<file path="src/rtl/div_pkg.sv">
// Shared definitions for the programmable clock-enable divider:
// FSM state encoding and the default phase lengths used after reset.
package div_pkg;

  typedef enum logic [1:0] {
    ST_IDLE = 2'd0,
    ST_HIGH = 2'd1,
    ST_LOW  = 2'd2
  } div_state_e;

  localparam int DEF_HIGH_LEN = 6;
  localparam int DEF_LOW_LEN  = 6;

endpackage

</file>
<file path="src/rtl/div_phase_counter.sv">
// Down-counter shared by the high and low phases. It is loaded with
// (phase length - 1) on the first cycle of a phase; tc marks the last cycle.
module div_phase_counter #(
  parameter int CNT_W = 8
) (
  input  logic             clk,
  input  logic             rst,
  input  logic             load,
  input  logic [CNT_W-1:0] load_val,
  input  logic             cnt_en,
  output logic [CNT_W-1:0] cnt,
  output logic             tc
);

  // Load has priority; counting stops at zero so an idle counter stays put
  always_ff @(posedge clk) begin
    if (rst)                       cnt <= '0;
    else if (load)                 cnt <= load_val;
    else if (cnt_en && cnt != '0)  cnt <= cnt - CNT_W'(1);
  end

  assign tc = (cnt == '0);

endmodule

</file>
<file path="src/rtl/param_clock_divider.sv">
// Runtime-programmable divided clock with independent high/low phase
// lengths, registered rise/fall strobes and shadowed configuration that
// is applied only at period boundaries (or while idle).
// Optional mid-low-phase strobe: define PARAM_CLOCK_DIVIDER_MID_STROBE_EN.
module param_clock_divider
  import div_pkg::*;
#(
  parameter int CNT_W    = 8,
  parameter int DEF_HIGH = DEF_HIGH_LEN,
  parameter int DEF_LOW  = DEF_LOW_LEN
) (
  input  logic             clock50,
  input  logic             reset,
  input  logic             enable,
  input  logic             cfg_load,
  input  logic [CNT_W-1:0] cfg_high,
  input  logic [CNT_W-1:0] cfg_low,
  output logic             div_clk,
  output logic             rise_stb,
  output logic             fall_stb,
  output logic             busy,
  output logic             mid_low_stb
);

  localparam logic [CNT_W-1:0] DEF_H = CNT_W'(DEF_HIGH);
  localparam logic [CNT_W-1:0] DEF_L = CNT_W'(DEF_LOW);

  // A zero length behaves as one cycle; the counter is loaded with len-1
  function automatic logic [CNT_W-1:0] ld_val(input logic [CNT_W-1:0] len);
    return (len == '0) ? '0 : len - CNT_W'(1);
  endfunction

  div_state_e       state_q, state_d;
  logic [CNT_W-1:0] act_high, act_low, shd_high, shd_low, eff_high;
  logic             apply, load, cnt_en, tc;
  logic [CNT_W-1:0] load_val, cnt;

  // A pending shadow takes effect on the HIGH entry that applies it
  assign eff_high = busy ? shd_high : act_high;

  div_phase_counter #(.CNT_W(CNT_W)) u_cnt (
    .clk      (clock50),
    .rst      (reset),
    .load     (load),
    .load_val (load_val),
    .cnt_en   (cnt_en),
    .cnt      (cnt),
    .tc       (tc)
  );

  // Next-state, counter control and shadow-apply decision
  always_comb begin
    state_d  = state_q;
    load     = 1'b0;
    load_val = '0;
    cnt_en   = 1'b0;
    apply    = 1'b0;
    case (state_q)
      ST_IDLE: begin
        apply = busy;
        if (enable) begin
          state_d  = ST_HIGH;
          load     = 1'b1;
          load_val = ld_val(eff_high);
        end
      end
      ST_HIGH: begin
        if (tc) begin
          state_d  = ST_LOW;
          load     = 1'b1;
          load_val = ld_val(act_low);
        end else begin
          cnt_en = 1'b1;
        end
      end
      ST_LOW: begin
        if (tc) begin
          if (enable) begin
            state_d  = ST_HIGH;
            load     = 1'b1;
            load_val = ld_val(eff_high);
            apply    = busy;
          end else begin
            state_d = ST_IDLE;
          end
        end else begin
          cnt_en = 1'b1;
        end
      end
      default: state_d = ST_IDLE;
    endcase
  end

  // State register and registered clock/strobe outputs
  always_ff @(posedge clock50) begin
    if (reset) begin
      state_q  <= ST_IDLE;
      div_clk  <= 1'b0;
      rise_stb <= 1'b0;
      fall_stb <= 1'b0;
    end else begin
      state_q  <= state_d;
      div_clk  <= (state_d == ST_HIGH);
      rise_stb <= (state_d == ST_HIGH) && (state_q != ST_HIGH);
      fall_stb <= (state_d == ST_LOW)  && (state_q != ST_LOW);
    end
  end

  // Shadow capture and apply; a load on the apply cycle keeps busy set
  always_ff @(posedge clock50) begin
    if (reset) begin
      act_high <= DEF_H;
      act_low  <= DEF_L;
      shd_high <= DEF_H;
      shd_low  <= DEF_L;
      busy     <= 1'b0;
    end else begin
      if (apply) begin
        act_high <= shd_high;
        act_low  <= shd_low;
      end
      if (cfg_load) begin
        shd_high <= cfg_high;
        shd_low  <= cfg_low;
        busy     <= 1'b1;
      end else if (apply) begin
        busy <= 1'b0;
      end
    end
  end

`ifdef PARAM_CLOCK_DIVIDER_MID_STROBE_EN
  logic [CNT_W-1:0] cnt_nxt, low_c, mid_cnt;

  // LOW index floor(low/2) corresponds to a remaining count of
  // (low-1) - floor(low/2); predict it from the counter's next value
  always_comb begin
    low_c   = (act_low == '0) ? CNT_W'(1) : act_low;
    mid_cnt = ld_val(act_low) - (low_c >> 1);
    if (load)                     cnt_nxt = load_val;
    else if (cnt_en && cnt != '0) cnt_nxt = cnt - CNT_W'(1);
    else                          cnt_nxt = cnt;
  end

  // Registered mid-low strobe, aligned with the other strobes
  always_ff @(posedge clock50) begin
    if (reset) mid_low_stb <= 1'b0;
    else       mid_low_stb <= (state_d == ST_LOW) && (cnt_nxt == mid_cnt);
  end
`else
  logic unused_cnt;
  assign unused_cnt  = ^cnt;
  assign mid_low_stb = 1'b0;
`endif

endmodule

</file>
<file path="config.mk">
export PLATFORM = asap7
export DESIGN_NAME = param_clock_divider
export DESIGN_NICKNAME = d
export VERILOG_FILES = /design/src/rtl/div_pkg.sv /design/src/rtl/div_phase_counter.sv /design/src/rtl/param_clock_divider.sv
export SDC_FILE = /design/constraint.sdc
export NUM_CORES = 1
export LEC_CHECK = 0
export ABC_CLOCK_PERIOD_IN_PS = 210
export BUFFER_PORTS_ARGS = -buffer_cell BUFx2_ASAP7_75t_R
export CAP_MARGIN = 10
export CORE_ASPECT_RATIO = 1.5
export CORE_UTILIZATION = 45
export CORNER = BC
export DETAILED_ROUTE_END_ITERATION = 8
export PLACE_DENSITY = 0.67
export SYNTH_ARGS = -nofsm -noshare
export SYNTH_HDL_FRONTEND = slang
export SYNTH_SLANG_ARGS = --single-unit
export TNS_END_PERCENT = 100
</file>
<file path="constraint.sdc">
# times in ps, capacitances in fF
create_clock -name clock50 -period 210 [get_ports clock50]
set_input_delay 31.5 -clock clock50 [delete_from_list [all_inputs] [get_ports clock50]]
set_output_delay 31.5 -clock clock50 [all_outputs]
set_load 0.5 [all_outputs]
</file>
## Word-level counts from Yosys, hierarchy flattened

Cells that the tools add are included.
W data, S select, Z words.

| cells by class | value |
|---|---|
| $add $sub $neg | 3 |
| eq/ne operators | 6 |
| muxes and demuxes | 25 |
| reductions and logical operators | 11 |

Operators with widths:

| kind | count |
|---|---|
| $mux W8 | 8 |
| $logic_not A8 Y1 | 3 |
| $pmux W8 S3 | 1 |
| $sub A8 B1 Y8 const B | 3 |
| $mux W1 | 10 |
| $reduce_bool A8 Y1 | 1 |
| $mux W2 | 3 |
| $pmux W2 S3 | 1 |
| $eq A2 B1 Y1 const B | 2 |
| $eq A2 B2 Y1 const B | 2 |
| $reduce_bool A2 Y1 | 2 |
| $logic_and A1 B1 Y1 | 3 |
| $pmux W1 S3 | 1 |
| $logic_not A2 Y1 | 1 |
| $ne A2 B1 Y1 const B | 1 |
| $ne A2 B2 Y1 const B | 1 |
| $pmux W1 S2 | 1 |
| $reduce_or A2 Y1 | 1 |

| storage, ports and cells | value |
|---|---|
| flip-flop bits (word level) | 46 |
| bits of input ports | 20 |
| output and inout port bits | 5 |
| word-level logic and storage cells | 55 |

## Logic depth before layout (Yosys ltp)

| logic depth | value |
|---|---|
| word-level depth | 7 |
| mapped depth | 9 |
| gate-level depth less buffers | 7 |

## Hierarchy

From an unflattened synthesis, not the netlist that was laid out.

| unflattened totals | value |
|---|---|
| cells, all modules | 290 |
| area total of the unflattened synthesis | 36.596 um^2 |

Modules (own cells, without submodules):

| module | times used | cells an instance | area an instance (um^2) | seq. area each (um^2) |
|---|---|---|---|---|
| param_clock_divider | 1 | 222 | 28.387 | 10.789 |
| div_phase_counter | 1 | 68 | 8.209 | 2.333 |

## Worst setup path after synthesis

OpenSTA, ideal clock, no wires.

| timing path | value |
|---|---|
| path kind | reg2reg |
| start point | reg u_cnt.cnt[2] |
| end point | reg u_cnt.cnt[1] |
| setup time | 13.6 ps |
| arrival | 212.8 ps |
| required time | 196.4 ps |
| path slack | -16.4 ps |
| cell stages (with the launch flop) | 9 |
| buffers on the path | 1 |
| period minus slack after synthesis | 226.4 ps |
| cells stage by stage | DFFHQNx1 -> AND4x2 -> AOI21x1 -> OR3x2 -> AO21x1 -> BUFx6f -> OA21x2 -> AO32x1 -> AOI221x1 |

| between the ends | value |
|---|---|
| cells in the longest elaborated chain, start to end | 5 |
| elaborated cells on any way between the ends | 13 |
| those cells by class | mux: 9; reduce/logical: 4 |

RTL lines:

| what | line | text |
|---|---|---|
| start: declaration | div_phase_counter.sv:11 | `output logic [CNT_W-1:0] cnt,` |
| start signal: assignment | div_phase_counter.sv:18 | `else if (load) cnt <= load_val;` |
| start signal: assignment | div_phase_counter.sv:19 | `else if (cnt_en && cnt != '0) cnt <= cnt - CNT_W'(1);` |
| $logic_not A8 Y1 | div_phase_counter.sv:22 | `assign tc = (cnt == '0);` |
| $mux W1 | param_clock_divider.sv:68, param_clock_divider.sv:77 |  |
| $mux W1 | -- |  |
| $logic_and A1 B1 Y1 | div_phase_counter.sv:19 |  |
| $reduce_bool A2 Y1 (no line) | -- |  |

Several ways; a longest one is shown, not always the timed one.
A chain may end at the register's enable or synchronous reset.

## Final worst setup path

| timing path | value |
|---|---|
| start point | reg busy |
| end point | reg u_cnt.cnt[3] |

| between the ends | value |
|---|---|
| cells in the longest elaborated chain, start to end | 7 |
| elaborated cells on any way between the ends | 8 |
| those cells by class | add/sub: 1; mux: 6; reduce/logical: 1 |

RTL lines:

| what | line | text |
|---|---|---|
| start: declaration | param_clock_divider.sv:21 | `output logic busy,` |
| start signal: assignment | param_clock_divider.sv:116 | `busy <= 1'b0;` |
| start signal: assignment | param_clock_divider.sv:125 | `busy <= 1'b1;` |
| start signal: assignment | param_clock_divider.sv:127 | `busy <= 1'b0;` |
| $mux W8 (*) | param_clock_divider.sv:39 | `assign eff_high = busy ? shd_high : act_high;` |
| $sub A8 B1 Y8 or $logic_not A8 Y1 (tied branches) | param_clock_divider.sv:30 | `return (len == '0) ? '0 : len - CNT_W'(1);` |
| $mux W8 (*) | param_clock_divider.sv:30 |  |
| $mux W8 (*) | param_clock_divider.sv:61, param_clock_divider.sv:78 |  |
| $mux W8 | param_clock_divider.sv:77 | `if (tc) begin` |
| $pmux W8 S3 (*) | param_clock_divider.sv:58 | `case (state_q)` |
| $mux W8 (*) | div_phase_counter.sv:18 |  |

Every way passes the cells marked *; elsewhere a longest branch is shown, timed or not.

==> metrics <==
outcome=complete, no violations; DIE AREA=117.8 sq um; gr usage total=0.06502; worst skew pair latency=just over 40 ps; first-pass GRT wire length=1.000 mm; die extent in x=9.201 um; CP max stage delay=45 ps; sequence of cells on the critical path=BUFx3 > AND2x4 > AO21x1 > AND3x4 > AO21x2 > BUFx3 > NOR2x1 > OR3x1 > AND4x1; dpl ws=-0.4656 ps; worst vdd rail ir drop=5.033 mV; Routed M3 length=313 um; part of the Yosys area used for sequential elements=0.3748; startpoint of the lowest-slack hold path=cfg_low[6]; HPWL Detailed=roughly 470 um; TritonCTS clock tree=done; top area cells in the synthesized netlist=DFFHQNx1, NAND2x1, OA211x2, AO21x1, AND2x2; detailed-routed wire length on M4=24 um; Switching Share=0.3400; unrepaired setup endpoints after global routing=true; final worst path period need=209.5 ps; area of the mapped netlist=35.01 sq um; height of the chip=12.80 um; number of design-rule violations left by the first detailed-router iteration=58; CTS root buf=BUFx2; Critical Path AT=243 ps; Finish-stage setup viols=0; most area-hungry cell type in the Yosys netlist=DFFHQNx1; sink count of the clock tree=45; post-detailed-route count of antenna-violating nets=0; synth warn=1; residual DRC count=0; worst-case clock buffer depth=2; number of vias after detailed routing=2,428; area share of and/or/nand/nor cells after synthesis=0.2541; vias in the first global route=2,347; combinational family with the most area after synthesis=compound AO/OA/AOI/OAI gates; Clk pwr share=0.148; Total Wirelength=588 um; number of ports placed on the die boundary=25; number of failing hold endpoints at the final stage=0; worst-path maximum fanout=7; cell with the biggest individual delay on the critical path=DFFHQNx1; placer's final routability congestion estimate=0.5440; proportion of netlist area held by the largest area contributor=0.3748; setup slack after layout=0.4815 ps; worst setup skew after layout=3.952 ps; antenna diode instance count=0; Final Hold Slack=6.628 ps; Syn Nets=298; start point of the critical path=busy$_SDFFE_PP0P_; routed via count divided by cell count=around 5.8; proportion of power drawn by combinational gates=0.487; post-synthesis share of cell area spent on xor and xnor gates=0.04123; overall overflow remaining after global route=0; total leakage power=0.02804 uW; reported max-cap violation count=0; Starting Density=0.4664; Synth cell types=31; filler cell count=between 400 and 500; reg-to-reg startpoint=busy$_SDFFE_PP0P_; Post-layout nets=358; largest net degree at the start of global routing=23; core box area=75.06 sq um; net load switching power=roughly 410 uW; hold buffer count at CTS=0; critical path class=reg -> reg; relative max-transition margin=0.8052; DRT M2 WL=233 um; maximum operating frequency=about 4800 MHz; Power Internal=800.4 uW; endpoint class of the critical path=register; flip-flop and latch count after synthesis=45; Syn-to-layout area delta=22.20%; Required @ worst endpoint=243 ps; htree depth=2; number of input and output port buffers inserted=23; number of pins exceeding their max-slew limit in the final report=0; share of power burned in registers=0.365; first-pass iteration count of the detailed router=2; Std-Cell Rows=39; Wirelength per Cell=1.410 um; element type at the critical path start=register; share of cells above drive strength 1=0.4454; Hold Crit Class=in -> reg; register clock-pin slew on the reported worst setup and hold paths=~31 ps; post-synthesis average cell area=~0.13 sq um; cell area power density=28,350 nW/um^2; highest metal used=M5; Num CTS Buffers=5; Post-Synthesis Cells=between 200 and 300; transition at the pin with the smallest max-transition slack=62.35 ps; adder and majority cell fraction of the synthesized area=0; most common cell type on the critical path=BUFx3; Final Cycle Share=0.9977; Compound-Gate Fraction of Synth Area=0.2636
==> area by class of cell <==
class	count	area, sq um	area share
tap	78	2.274	0.05317
timing repair buffer	69	5.701	0.1333
clock inverter	2	0.1458	0.003408
inverter	23	1.050	0.02454
multi-input combinational	193	19.84	0.4639
sequential	45	13.12	0.3067
tie	1	0.04374	0.001022
clock buffer	6	0.5978	0.01397
==> cell usage in the layout (no fill, tap or decap), types with 6 or more instances in the layout <==
cell type  Yosys  layout
DFFHQNx1      45      45
AND2x2        16      15
OAI21x1        8       8
NAND2x1       46      46
AOI21x1        8       8
XOR2x2         6       6
BUFx2         14      28
BUFx3          1      46
OA211x2       28      28
AND3x1        10      10
AO21x1        29      27
INVx1         22      21
==> cell usage after synthesis <==
| master | instances |
|---|---|
| OA22x2 | 1 |
| XNOR2x2 | 3 |
| AO32x1 | 1 |
| OR3x1 | 4 |
| AOI221x1 | 1 |
| NAND3x1 | 1 |
| AND2x2 | 16 |
| BUFx6f | 1 |
| AO221x1 | 3 |
| OR4x1 | 2 |
| TIELOx1 | 1 |
| OA21x2 | 5 |
| BUFx3 | 1 |
| OA211x2 | 28 |
| OR3x2 | 1 |
| AND3x2 | 1 |
| OAI21x1 | 8 |
| AO21x1 | 29 |
| AOI21x1 | 8 |
| OR2x2 | 6 |
| BUFx2 | 14 |
| AND4x2 | 1 |
| DFFHQNx1 | 45 |
| NAND2x1 | 46 |
| INVx1 | 22 |
| NOR2x1 | 6 |
| AND4x1 | 5 |
| INVx2 | 1 |
| OA33x2 | 1 |
| XOR2x2 | 6 |
| AND3x1 | 10 |
==> flip-flops by register name, indices dropped and copies added, names as in the netlist <==
| register | count |
|---|---|
| busy | 1 |
| shd_low | 8 |
| shd_high | 8 |
| act_low | 8 |
| u_cnt.cnt | 8 |
| rise_stb | 1 |
| div_clk | 1 |
| act_high | 8 |
| state_q | 1 |
| fall_stb | 1 |
==> worst paths after layout <==
path,to,slack [ps],cells after the start
max,u_cnt.cnt[3]$_SDFFE_PP0P_,0.5,9
min,shd_low[6]$_SDFFE_PP0P_,7,2
max reg2reg,u_cnt.cnt[3]$_SDFFE_PP0P_,0.5,9
min reg2reg,act_low[2]$_SDFFE_PP1P_,47,2
==> repair_timing <==
item	CTS	global route
cloned	0	0
endpoints found under the hold margin	0	0
setup buffers	0	5
pin swaps	1	4
gates resized for setup	1	5
endpoints found under the setup margin	1	8
==> cell families after synthesis <==
| group | after synthesis |
|---|---|
| AOI/OAI and AO/OA | 85 |
| xor gates and xnor gates | 9 |
| buffers and inverters | 39 |
| DFF | 45 |
| other | 1 |
| and+or+nand+nor | 99 |
==> power by group through the flow <==
| stage | clock network [uW] | registers (uW) | logic [uW] |
|---|---|---|---|
| finish | 179 | 443 | 591 |
| global route | 191 | 447 | 617 |
| CTS | 183 | 443 | 579 |
| detailed placement | 0 | 456 | 577 |
| global placement | 0 | 455 | 575 |
| floorplan | 0 | 468 | 434 |
==> through the flow <==
step           total power [uW]  setup TNS [ps]  std cells    util  instance area (sq um)
2_1_floorplan             902.7          -41.26        278       -                  35.24
4_1_cts                    1205               0        412  0.5624                  42.21
3_3_place_gp               1031               0        404  0.5523                  41.45
3_5_place_dp               1033         -0.4656        404  0.5523                  41.45
5_1_grt                    1254          -9.387        417  0.5699                  42.78
6_report                   1213               0        417  0.5699                  42.78
==> layer usage <==
metal  track usage  up-vias
M5         0.02455        0
M6               0        0
M4         0.01847       17
M2          0.1295     1288
M7               0        -
M3          0.1424       51
M1               -     1072
==> worst max-delay path, delay by kind of cell, from the launching register on <==
family	cells	cell delay, ps
and+or+nand+nor	5	76
DFF	1	45
AOI/OAI and AO/OA	2	42
buffers and inverters	2	37
No activity file was read; power rests on OpenSTA's default activity.
